### src/rtl/clk_div_pkg.sv
// Shared definitions for divided-clock consumers: monitor FSM states and
// the duty-cycle tolerance helpers also used by the divider's assertions.
package clk_div_pkg;

    typedef enum logic [1:0] {
        IDLE,
        HIGH,
        LOW
    } mon_state_e;

    function automatic int unsigned half_lo(input int unsigned div);
        return div / 2;
    endfunction

    function automatic int unsigned half_hi(input int unsigned div);
        return (div + 1) / 2;
    endfunction

endpackage

### src/rtl/clk_edge_det.sv
// Two-flop sampler for a clk_in-synchronous divided clock; flags rising and
// falling edges one cycle after the input changes.
module clk_edge_det (
    input  logic clk_i,
    input  logic rst_ni,
    input  logic sig_i,
    output logic rise_o,
    output logic fall_o,
    output logic level_o
);

    logic s1_q;
    logic s2_q;

    always_ff @(posedge clk_i) begin
        if (!rst_ni) begin
            s1_q <= 1'b0;
            s2_q <= 1'b0;
        end else begin
            s1_q <= sig_i;
            s2_q <= s1_q;
        end
    end

    assign rise_o  = s1_q & ~s2_q;
    assign fall_o  = ~s1_q & s2_q;
    assign level_o = s1_q;

endmodule

### src/rtl/clk_div_mon.sv
// Divided-clock monitor: measures period and high time of each div_clk_i
// cycle, qualifies lock after LOCK_CNT good periods, and flags a stuck clock.
module clk_div_mon
    import clk_div_pkg::*;
#(
    parameter int unsigned EXP_DIV  = 3,
    parameter int unsigned CW       = 8,
    parameter int unsigned LOCK_CNT = 4
) (
    input  logic          clk_in,
    input  logic          rst_n,
    input  logic          div_clk_i,
    output logic          meas_vld,
    output logic [CW-1:0] meas_period,
    output logic [CW-1:0] meas_high,
    output logic          lock,
    output logic          err,
    output logic          stuck
);

    localparam logic [CW-1:0] CNT_MAX = '1;
    localparam logic [CW-1:0] CNT_ONE = CW'(1);
    localparam logic [CW-1:0] EXP_P   = CW'(EXP_DIV);
    localparam logic [CW-1:0] HALF_LO = CW'(half_lo(EXP_DIV));
    localparam logic [CW-1:0] HALF_HI = CW'(half_hi(EXP_DIV));
    localparam logic [3:0]    LOCK_C  = 4'(LOCK_CNT);

    logic rise;
    logic fall;
    logic level;

    clk_edge_det u_edge (
        .clk_i  (clk_in),
        .rst_ni (rst_n),
        .sig_i  (div_clk_i),
        .rise_o (rise),
        .fall_o (fall),
        .level_o(level)
    );

    mon_state_e    state_q;
    logic [CW-1:0] hcnt_q;
    logic [CW-1:0] lcnt_q;
    logic [3:0]    run_q;

    logic [CW:0]   sum;
    logic [CW-1:0] period_d;
    logic [3:0]    run_d;
    logic          good;

    always_comb begin
        sum      = {1'b0, hcnt_q} + {1'b0, lcnt_q};
        period_d = sum[CW] ? CNT_MAX : sum[CW-1:0];
        good     = (period_d == EXP_P) && (hcnt_q == HALF_LO || hcnt_q == HALF_HI);
        run_d    = (run_q >= LOCK_C) ? LOCK_C : run_q + 4'd1;
    end

    always_ff @(posedge clk_in) begin
        if (!rst_n) begin
            state_q     <= IDLE;
            hcnt_q      <= '0;
            lcnt_q      <= '0;
            run_q       <= '0;
            meas_vld    <= 1'b0;
            meas_period <= '0;
            meas_high   <= '0;
            lock        <= 1'b0;
            err         <= 1'b0;
            stuck       <= 1'b0;
        end else begin
            meas_vld <= 1'b0;
            err      <= 1'b0;
            case (state_q)
                IDLE: begin
                    if (rise) begin
                        state_q <= HIGH;
                        hcnt_q  <= CNT_ONE;
                        stuck   <= 1'b0;
                    end
                end
                HIGH: begin
                    // Saturation wins over a coincident edge: the period is abandoned.
                    if (hcnt_q == CNT_MAX) begin
                        state_q <= IDLE;
                        stuck   <= 1'b1;
                        lock    <= 1'b0;
                        run_q   <= '0;
                    end else if (fall) begin
                        state_q <= LOW;
                        lcnt_q  <= CNT_ONE;
                    end else if (level) begin
                        hcnt_q <= hcnt_q + CNT_ONE;
                    end
                end
                LOW: begin
                    if (lcnt_q == CNT_MAX) begin
                        state_q <= IDLE;
                        stuck   <= 1'b1;
                        lock    <= 1'b0;
                        run_q   <= '0;
                    end else if (rise) begin
                        state_q     <= HIGH;
                        hcnt_q      <= CNT_ONE;
                        stuck       <= 1'b0;
                        meas_vld    <= 1'b1;
                        meas_period <= period_d;
                        meas_high   <= hcnt_q;
                        if (good) begin
                            run_q <= run_d;
                            lock  <= (run_d == LOCK_C);
                        end else begin
                            run_q <= '0;
                            lock  <= 1'b0;
                            err   <= 1'b1;
                        end
                    end else if (!level) begin
                        lcnt_q <= lcnt_q + CNT_ONE;
                    end
                end
                default: state_q <= IDLE;
            endcase
        end
    end

endmodule
### config.mk
export PLATFORM = ihp-sg13g2
export DESIGN_NAME = clk_div_mon
export DESIGN_NICKNAME = d
export VERILOG_FILES = /design/src/rtl/clk_div_pkg.sv /design/src/rtl/clk_edge_det.sv /design/src/rtl/clk_div_mon.sv
export SDC_FILE = /design/constraint.sdc
export NUM_CORES = 1
export LEC_CHECK = 0
export ABC_AREA = 1
export BUFFER_PORTS_ARGS = -buffer_cell sg13g2_buf_2
export CAP_MARGIN = 20
export CORE_ASPECT_RATIO = 0.7
export CORE_MARGIN = 22
export CORE_UTILIZATION = 54
export CTS_BUF_LIST = sg13g2_buf_4 sg13g2_buf_8
export DETAILED_ROUTE_END_ITERATION = 8
export PLACE_DENSITY = 0.86
export SKIP_LAST_GASP = 1
export SYNTH_ARGS = -nofsm -noshare
export SYNTH_HDL_FRONTEND = slang
export SYNTH_SLANG_ARGS = --single-unit
export TNS_END_PERCENT = 20
### constraint.sdc
create_clock -name clk_in -period 1.4 [get_ports clk_in]
set_input_delay 0.14 -clock clk_in [delete_from_list [all_inputs] [get_ports clk_in]]
set_output_delay 0.14 -clock clk_in [all_outputs]
set_load 0.01 [all_outputs]
==> implementation parameters, run 1 <==
Parameter                              Value

Pwr
  Leakage dissipation    161 nW
  Net switching fraction of the power    0.182
  Largest voltage drop on the vdd net    around 3.8 mV
  Sequential power share    0.689
  Power density of the placed cells    ~450 nW/µm²
  Internal portion of total power    around 2 mW
  Post-layout power    between 2 and 2.5 mW
  Relative contribution of the clock network to total power    0.218
  Sw Pwr    ~0.44 mW
  Logic pwr share    0.093

Timing
  Period utilization    1.08
  Worst slew margin relative to its limit    0.898
  Final total negative setup slack    -1160 ps
  Number of setup violations in the final report    24
  Final hold violation count    0
  Pins over their fanout limit    0
  Final Critical Period    between 1500 and 2000 ps
  Final setup slack of the worst path    -106 ps
  Peak Freq    roughly 0.66 GHz
  Worst-margin pin slew    about 260 ps
  Final max-slew violation count    0
  Worst clock skew on the final layout    between 6 and 7 ps
  Unrepaired setup endpoints after global routing    true

Yosys
  Yosys warns    1
  Unique cell type count in the Yosys netlist    28
  Synthesized cell area    4180 µm²
  Cells after Synth    279
  Sequential-to-total area share from yosys stat    0.492
  Mean cell area of the mapped netlist    about 15 µm²
  Seq cells post-synth    42

Floorplan
  Rows    19
  Die boundary width    around 150 µm
  Die area    ~18000 µm²
  Starting Density    0.556
  Tapcells    0
  Core region area    about 7500 µm²
  I/O pin count    23
  Die boundary height    118 µm

Clocking
  Sink count of the clock tree    42
  H-tree lvl count    3
  CTS Root Buffer Type    sg13g2_buf_4
  Quantity of hold-fixing buffers added after cts    0
  Clock insertion delay at the later pin of the skew report    around 240 ps
  CTS Buf Count    9
  CTS tree    done
  Buffer levels on the longest clock path    2
  CTS clock-pin slew for the worst setup and hold paths    ~50 ps

Critical path
  CP Class    register to register
  Top fanout value on the critical path    4
  Arrival time of the worst setup path    roughly 1600 ps
  Capturing element type of the critical path    register
  Critical path's largest stage delay    approximately 200 ps
  Cell Chain, Critical Path    buf_2, nor2_2, o21ai_1, nand2_1, nand2_2, nand2_2, nand2_2, nand2_2, nand3_1, buf_1, nand2_1, nand2_2, nand2_2, nand2_2, nor2_2, nand4_1, a21oi_1
  Slowest library cell on the worst path    sg13g2_dfrbpq_2
  Data required time of the critical path    between 1500 and 2000 ps
  Startpoint type of the worst setup path    register
  Most common cell on crit path    sg13g2_nand2_2

Global route
  Global routing usage summed across all routing layers    0.0676
  Maximum number of pins on one net before global-route repair    9
  Number of antenna violations at the first check in global routing    0
  Overflow left after global routing    0
  First-pass GRT wire length    about 13000 µm
  Via count of the first global-routing pass    approximately 2200

Placed design
  DP Wirelength    6280 µm
  Port Buf Inserts    22
  Routability cong.    around 0.47
  Post-placement setup slack    -141 ps

Layout
  Multi-input gate area    between 1500 and 2000 µm²
  Share of cells above drive strength 1    0.225
  Leading cell types in the layout, fill and taps excluded    sg13g2_buf_1, sg13g2_tiehi, sg13g2_inv_1, sg13g2_dfrbpq_1, sg13g2_a21oi_1
  Total number of nets in the final design    417
  Area growth from synthesis to layout    29.8%
  Finished Core Util    0.723
  Layout fillers    approximately 350
  Footprint of the flip-flops and latches    2070 µm²
  Antenna cell count    0
  Most common cell after layout, fill and taps aside    sg13g2_buf_1

Run
  Max-cap violations    0

Route
  Drt first pass iters    4
  Count of vias placed by the detailed router    between 2000 and 2500
  Starting DRC count in detailed routing    96
  Routed wire length per instance    between 15 and 20 µm
  Via-per-instance ratio    5.34
  Wire length after detailed routing    approximately 8200 µm
  Remaining design rule violation count    0
  Antenna-violating nets left    0

Status
  Result of the run    finished with violations
  Violated checks    negative setup slack

Hold path
  Type of the most critical hold path    primary input to register
[sequential cells by signal, indices dropped and copies added, names as in the netlist]
| signal | flops |
|---|---|
| meas_period | 8 |
| meas_vld | 1 |
| run_q | 2 |
| meas_high | 8 |
| state_q | 2 |
| hcnt_q | 8 |
| u_edge.s2_q | 1 |
| u_edge.level_o | 1 |
| err | 1 |
| lock | 1 |
| stuck | 1 |
| lcnt_q | 8 |
[cell type report]
class | instances | share of cell area
tie cells | 42 | 0.0561
multi-input cells | 194 | 0.353
inverters | 36 | 0.0384
flip-flops and latches | 42 | 0.381
clock buffers | 9 | 0.0241
clock inverters | 6 | 0.00601
repair buffers | 89 | 0.141
[per-layer routing]
layer / routed length [µm] / vias up / GRT usage / part of all wire
Metal3: 3400 / 45 / 0.102 / 0.42
Metal2: 4520 / 985 / 0.177 / 0.55
Metal4: 236 / 0 / 0 / 0.029
Metal1: - / 1203 / - / -
Metal5: 0 / - / 0 / 0
[repair_timing]
item / CTS / global route
gates resized for setup: 9 / 10
pin swaps: 10 / 8
setup buffers: 6 / 4
endpoints found under the setup margin: 30 / 38
endpoints found under the hold margin: 0 / 0
[power by group through the flow]
stage,logic [mW],registers (mW),clock network (mW)
4_1_cts,0.215,1.68,0.547
3_5_place_dp,0.207,1.70,0
3_3_place_gp,0.202,1.70,0
2_1_floorplan,0.125,1.70,0
5_1_grt,0.255,1.69,0.589
6_report,0.226,1.68,0.533
[worst max-delay path, delay by kind of cell (launching register included)]
family	cells	cell delay, ps
and+or+nand+nor	13	840
DFF	1	200
buffers and inverters	2	170
AOI/OAI and AO/OA	2	160
[cells in the mapped netlist]
cell,count,area share
sg13g2_dfrbpq_1,42,0.49
sg13g2_a21oi_1,40,0.087
sg13g2_o21ai_1,32,0.069
sg13g2_inv_1,31,0.040
sg13g2_nand2_1,22,0.038
sg13g2_nor2_1,21,0.036
sg13g2_nand2_2,17,0.044
sg13g2_nor3_1,13,0.028
sg13g2_nor2_2,9,0.023
sg13g2_xor2_1,9,0.031
sg13g2_nand3_1,7,0.015
sg13g2_buf_1,5,0.0087
sg13g2_and3_1,4,0.012
sg13g2_inv_2,4,0.0069
sg13g2_nand4_1,4,0.010
sg13g2_a21oi_2,3,0.010
sg13g2_nand2b_1,3,0.0065
sg13g2_a221oi_1,2,0.0069
sg13g2_nor4_1,2,0.0052
sg13g2_buf_2,1,0.0022
sg13g2_inv_4,1,0.0026
sg13g2_nand3b_1,1,0.0030
sg13g2_nor2b_1,1,0.0022
sg13g2_nor2b_2,1,0.0030
sg13g2_nor3_2,1,0.0039
sg13g2_nor4_2,1,0.0052
sg13g2_tiehi,1,0.0017
sg13g2_xnor2_1,1,0.0035
[final timing paths]
| kind | slack [ps] | startpoint | cells past startpoint | endpoint |
|---|---|---|---|---|
| worst max-delay path | -110 | hcnt_q[1]$_SDFFE_PN0P_ | 17 | run_q[1]$_SDFFE_PN0P_ |
| worst min-delay path | 60 | div_clk_i | 3 | u_edge.level_o$_SDFF_PN0_ |
| worst max register to register | -110 | hcnt_q[1]$_SDFFE_PN0P_ | 17 | run_q[1]$_SDFFE_PN0P_ |
| worst min register to register | 300 | u_edge.level_o$_SDFF_PN0_ | 2 | u_edge.s2_q$_SDFF_PN0_ |
[kinds of logic (layout without fill, tap and decap cells)]
logic type             count (synthesis)  after routing  synth area share
AO/OA/AOI/OAI                         77             77             0.174
XOR/XNOR                              10             10            0.0347
buffers and inverters                 42            140            0.0607
flip-flops                            42             42             0.492
other                                  1             42           0.00174
AND/OR/NAND/NOR                      107            107             0.237
[metrics by stage]
| step | hold WS (ps) | instance area (µm²) | cells |
|---|---|---|---|
| global placement | 258 | 5110 | 393 |
| detailed placement | 268 | 5110 | 393 |
| finish | 56.8 | 5430 | 418 |
| global route | 36.7 | 5430 | 418 |
| CTS | 48.9 | 5350 | 414 |
| floorplan | 223 | 4480 | 320 |
Note: power is estimated with default switching activity, not from simulation.
==> run 2, diff against run 1 <==
--- a/config.mk
+++ b/config.mk
@@ -10,10 +10,10 @@
 export CAP_MARGIN = 20
 export CORE_ASPECT_RATIO = 0.7
 export CORE_MARGIN = 22
-export CORE_UTILIZATION = 54
+export CORE_UTILIZATION = 58
 export CTS_BUF_LIST = sg13g2_buf_4 sg13g2_buf_8
 export DETAILED_ROUTE_END_ITERATION = 8
-export PLACE_DENSITY = 0.86
+export PLACE_DENSITY = 0.88
 export SKIP_LAST_GASP = 1
 export SYNTH_ARGS = -nofsm -noshare
 export SYNTH_HDL_FRONTEND = slang
==> constraint.sdc (replaced) <==
create_clock -name clk_in -period 1.9 [get_ports clk_in]
set_input_delay 0.19 -clock clk_in [delete_from_list [all_inputs] [get_ports clk_in]]
set_output_delay 0.19 -clock clk_in [all_outputs]
set_load 0.01 [all_outputs]
==> implementation parameters, run 2 (same netlist as run 1, synthesis figures left out) <==
Parameter                              Value

Timing
  Final setup slack of the worst path    183 ps (was -106 ps)
  Final hold violation count    0 (unchanged)
  Worst slew margin relative to its limit    0.921 (was 0.898)
  Final Critical Period    1720 ps (was 1510 ps)
  Final max-slew violation count    0 (unchanged)
  Period utilization    0.904 (was 1.08)
  Final total negative setup slack    0 ps (was -1160 ps)
  Number of setup violations in the final report    0 (was 24)
  Pins over their fanout limit    0 (unchanged)
  Worst-margin pin slew    199 ps (was 256 ps)
  Peak Freq    0.583 GHz (was 0.664 GHz)
  Unrepaired setup endpoints after global routing    false (was true)
  Worst clock skew on the final layout    6.83 ps (was 6.56 ps)

Critical path
  Arrival time of the worst setup path    1810 ps (was 1610 ps)
  Top fanout value on the critical path    7 (was 4)
  Buffering stage count on the worst path with inverters included    3 (was 2)
  CP Class    register to register (unchanged)
  Data required time of the critical path    2000 ps (was 1510 ps)
  Slowest library cell on the worst path    sg13g2_dfrbpq_1 (was sg13g2_dfrbpq_2)
  Most common cell on crit path    sg13g2_nand2_2 (unchanged)
  Worst R2R Setup Slack    180 ps (was -110 ps)
  Startpoint type of the worst setup path    register (unchanged)
  Worst Reg-to-Reg Cells    15 (was 17)
  Cell family with the largest share of critical-path delay    simple AND/OR/NAND/NOR gates (unchanged)
  Capturing point of the worst reg2reg path    hcnt_q[1]$_SDFFE_PN0P_ (was run_q[1]$_SDFFE_PN0P_)
  R2R Path Start    lcnt_q[0]$_SDFFE_PN0P_ (was hcnt_q[1]$_SDFFE_PN0P_)
  Critical path's largest stage delay    270 ps (was 200 ps)
  Capturing element type of the critical path    register (unchanged)
  Cell Chain, Critical Path    nand2_2, nor2b_2, nand2_2, inv_2, nand2_2, nor2_2, nand2_2, nor3_1, o21ai_1, nand2_2, inv_4, buf_1, o21ai_1, nand2_1, a21oi_1 (was buf_2, nor2_2, o21ai_1, nand2_1, nand2_2, nand2_2, nand2_2, nand2_2, nand3_1, buf_1, nand2_1, nand2_2, nand2_2, nand2_2, nor2_2, nand4_1, a21oi_1)

Layout
  Antenna cell count    0 (unchanged)
  Area growth from synthesis to layout    17.2% (was 29.8%)
  Share of cells above drive strength 1    0.190 (was 0.225)
  Final cell count without fillers    364 (was 418)
  Total number of nets in the final design    363 (was 417)
  Leading cell types in the layout, fill and taps excluded    sg13g2_dfrbpq_1, sg13g2_tiehi, sg13g2_a21oi_1, sg13g2_inv_1, sg13g2_o21ai_1 (was sg13g2_buf_1, sg13g2_tiehi, sg13g2_inv_1, sg13g2_dfrbpq_1, sg13g2_a21oi_1)
  Layout fillers    340 (was 348)

Route
  Remaining design rule violation count    0 (unchanged)
  Routed wire length on Metal3    3380 µm (was 3400 µm)
  Wire length after detailed routing    7360 µm (was 8150 µm)
  Antenna-violating nets left    0 (unchanged)
  Via-per-instance ratio    5.57 (was 5.34)
  Count of vias placed by the detailed router    2028 (was 2233)
  Drt first pass iters    4 (unchanged)
  Metal4 Wirelength    132 µm (was 236 µm)
  Routed wire length per instance    20.2 µm (was 19.5 µm)
  Highest Signal Layer    Metal5 (was Metal4)
  Length of routed wiring on Metal2    3840 µm (was 4520 µm)
  Starting DRC count in detailed routing    120 (was 96)

Hold path
  Type of the most critical hold path    primary input to register (unchanged)
  Hold-critical path endpoint    u_edge.level_o$_SDFF_PN0_ (unchanged)
  Cell depth of the worst hold path    3 (unchanged)
  Startpoint of the lowest-slack hold path    div_clk_i (unchanged)

Floorplan
  Starting Density    0.607 (was 0.556)
  Die area    16700 µm² (was 17500 µm²)
  Rows    18 (was 19)
  Die boundary width    145 µm (was 149 µm)
  Core region area    6890 µm² (was 7520 µm²)
  I/O pin count    23 (unchanged)
  Tapcells    0 (unchanged)
  Die boundary height    115 µm (was 118 µm)

Placed design
  Routability cong.    0.500 (was 0.472)
  Post-placement setup slack    204 ps (was -141 ps)
  Port Buf Inserts    22 (unchanged)
  DP Wirelength    5890 µm (was 6280 µm)
  Placed cell count    349 (was 393)

Run
  Max-cap violations    0 (unchanged)

Clocking
  Buffer levels on the longest clock path    2 (unchanged)
  H-tree lvl count    3 (unchanged)
  CTS tree    done (unchanged)
  Sink count of the clock tree    42 (unchanged)
  CTS Root Buffer Type    sg13g2_buf_4 (unchanged)
  Quantity of hold-fixing buffers added after cts    0 (unchanged)
  CTS clock-pin slew for the worst setup and hold paths    40 ps (was 50 ps)
  CTS Buf Count    9 (unchanged)
  Clock insertion delay at the later pin of the skew report    230 ps (was 240 ps)

Global route
  First-pass GRT wire length    12200 µm (was 13300 µm)
  Via count of the first global-routing pass    2103 (was 2226)
  Maximum number of pins on one net before global-route repair    9 (unchanged)
  Overflow left after global routing    0 (unchanged)
  Global routing usage summed across all routing layers    0.0649 (was 0.0676)
  Number of antenna violations at the first check in global routing    0 (unchanged)

Pwr
  Leakage dissipation    144 nW (was 161 nW)
  Power density of the placed cells    358 nW/µm² (was 450 nW/µm²)
  Largest voltage drop on the vdd net    3.27 mV (was 3.78 mV)
  Post-layout power    1.76 mW (was 2.44 mW)

Status
  Result of the run    completed (was finished with violations)
run 2: cell types whose count changed in the layout (fill, tap and decap cells not counted):
| cell | delta |
|---|---|
| sg13g2_nand2_1 | +1 |
| sg13g2_a21oi_2 | -5 |
| sg13g2_buf_2 | -6 |
| sg13g2_nor3_1 | +2 |
| sg13g2_buf_1 | -42 |
| sg13g2_a21oi_1 | +5 |
| sg13g2_buf_8 | -3 |
| sg13g2_nand2_2 | -1 |
| sg13g2_buf_4 | -3 |
| sg13g2_dfrbpq_2 | -5 |
| sg13g2_nor3_2 | -2 |
| sg13g2_dfrbpq_1 | +5 |
run 2: metal layers:
metal   track usage  up-vias
Metal1            -     1087
Metal5            0        -
Metal2        0.160      894
Metal3        0.107       45
Metal4            0        2
run 2: worst max path at each step:
stage,from,end,cells after the start
6_report,lcnt_q[0]$_SDFFE_PN0P_,hcnt_q[1]$_SDFFE_PN0P_,15
5_1_grt,lcnt_q[0]$_SDFFE_PN0P_,hcnt_q[1]$_SDFFE_PN0P_,15
4_1_cts,hcnt_q[0]$_SDFFE_PN0P_,hcnt_q[1]$_SDFFE_PN0P_,13
3_5_place_dp,hcnt_q[0]$_SDFFE_PN0P_,hcnt_q[1]$_SDFFE_PN0P_,13
3_3_place_gp,hcnt_q[0]$_SDFFE_PN0P_,hcnt_q[1]$_SDFFE_PN0P_,13
2_1_floorplan,lcnt_q[0]$_SDFFE_PN0P_,lock$_SDFFE_PN0P_,14
run 2: repair_timing:
item	CTS	global route
endpoints found under the setup margin	0	1
resized for setup	0	1
setup buffers	0	0
run 2: stage by stage:
step                 util  instance area, µm²  hold slack, ps
floorplan               -                4480             246
global placement    0.686                4730             252
detailed placement  0.686                4730             257
CTS                 0.710                4890             104
global route        0.711                4900            96.2
finish              0.711                4900             111
run 2: final cells by class:
class | instances | area (µm²) | area share
Multi-Input combinational cell | 194 | 1870 | 0.382
Timing Repair Buffer | 35 | 294 | 0.0600
Tie cell | 42 | 305 | 0.0622
Inverter | 36 | 209 | 0.0426
Clock buffer | 9 | 131 | 0.0266
Clock inverter | 6 | 32.7 | 0.00666
Sequential cell | 42 | 2060 | 0.420
run 2: where the power goes:
group | internal, mW | switching, mW
clock network | 0.183 | 0.199
registers | 1.22 | 0.0182
logic | 0.0412 | 0.0906
total | 1.45 | 0.308
run 2: worst register-to-register path, stage by stage (launching register included):
cell and delay [ps]:
sg13g2_dfrbpq_1 270, sg13g2_nand2_2 100, sg13g2_nor2b_2 90, sg13g2_nand2_2 70, sg13g2_inv_2 40, sg13g2_nand2_2 60
sg13g2_nor2_2 90, sg13g2_nand2_2 90, sg13g2_nor3_1 170, sg13g2_o21ai_1 120, sg13g2_nand2_2 100, sg13g2_inv_4 40
sg13g2_buf_1 140, sg13g2_o21ai_1 60, sg13g2_nand2_1 60, sg13g2_a21oi_1 70
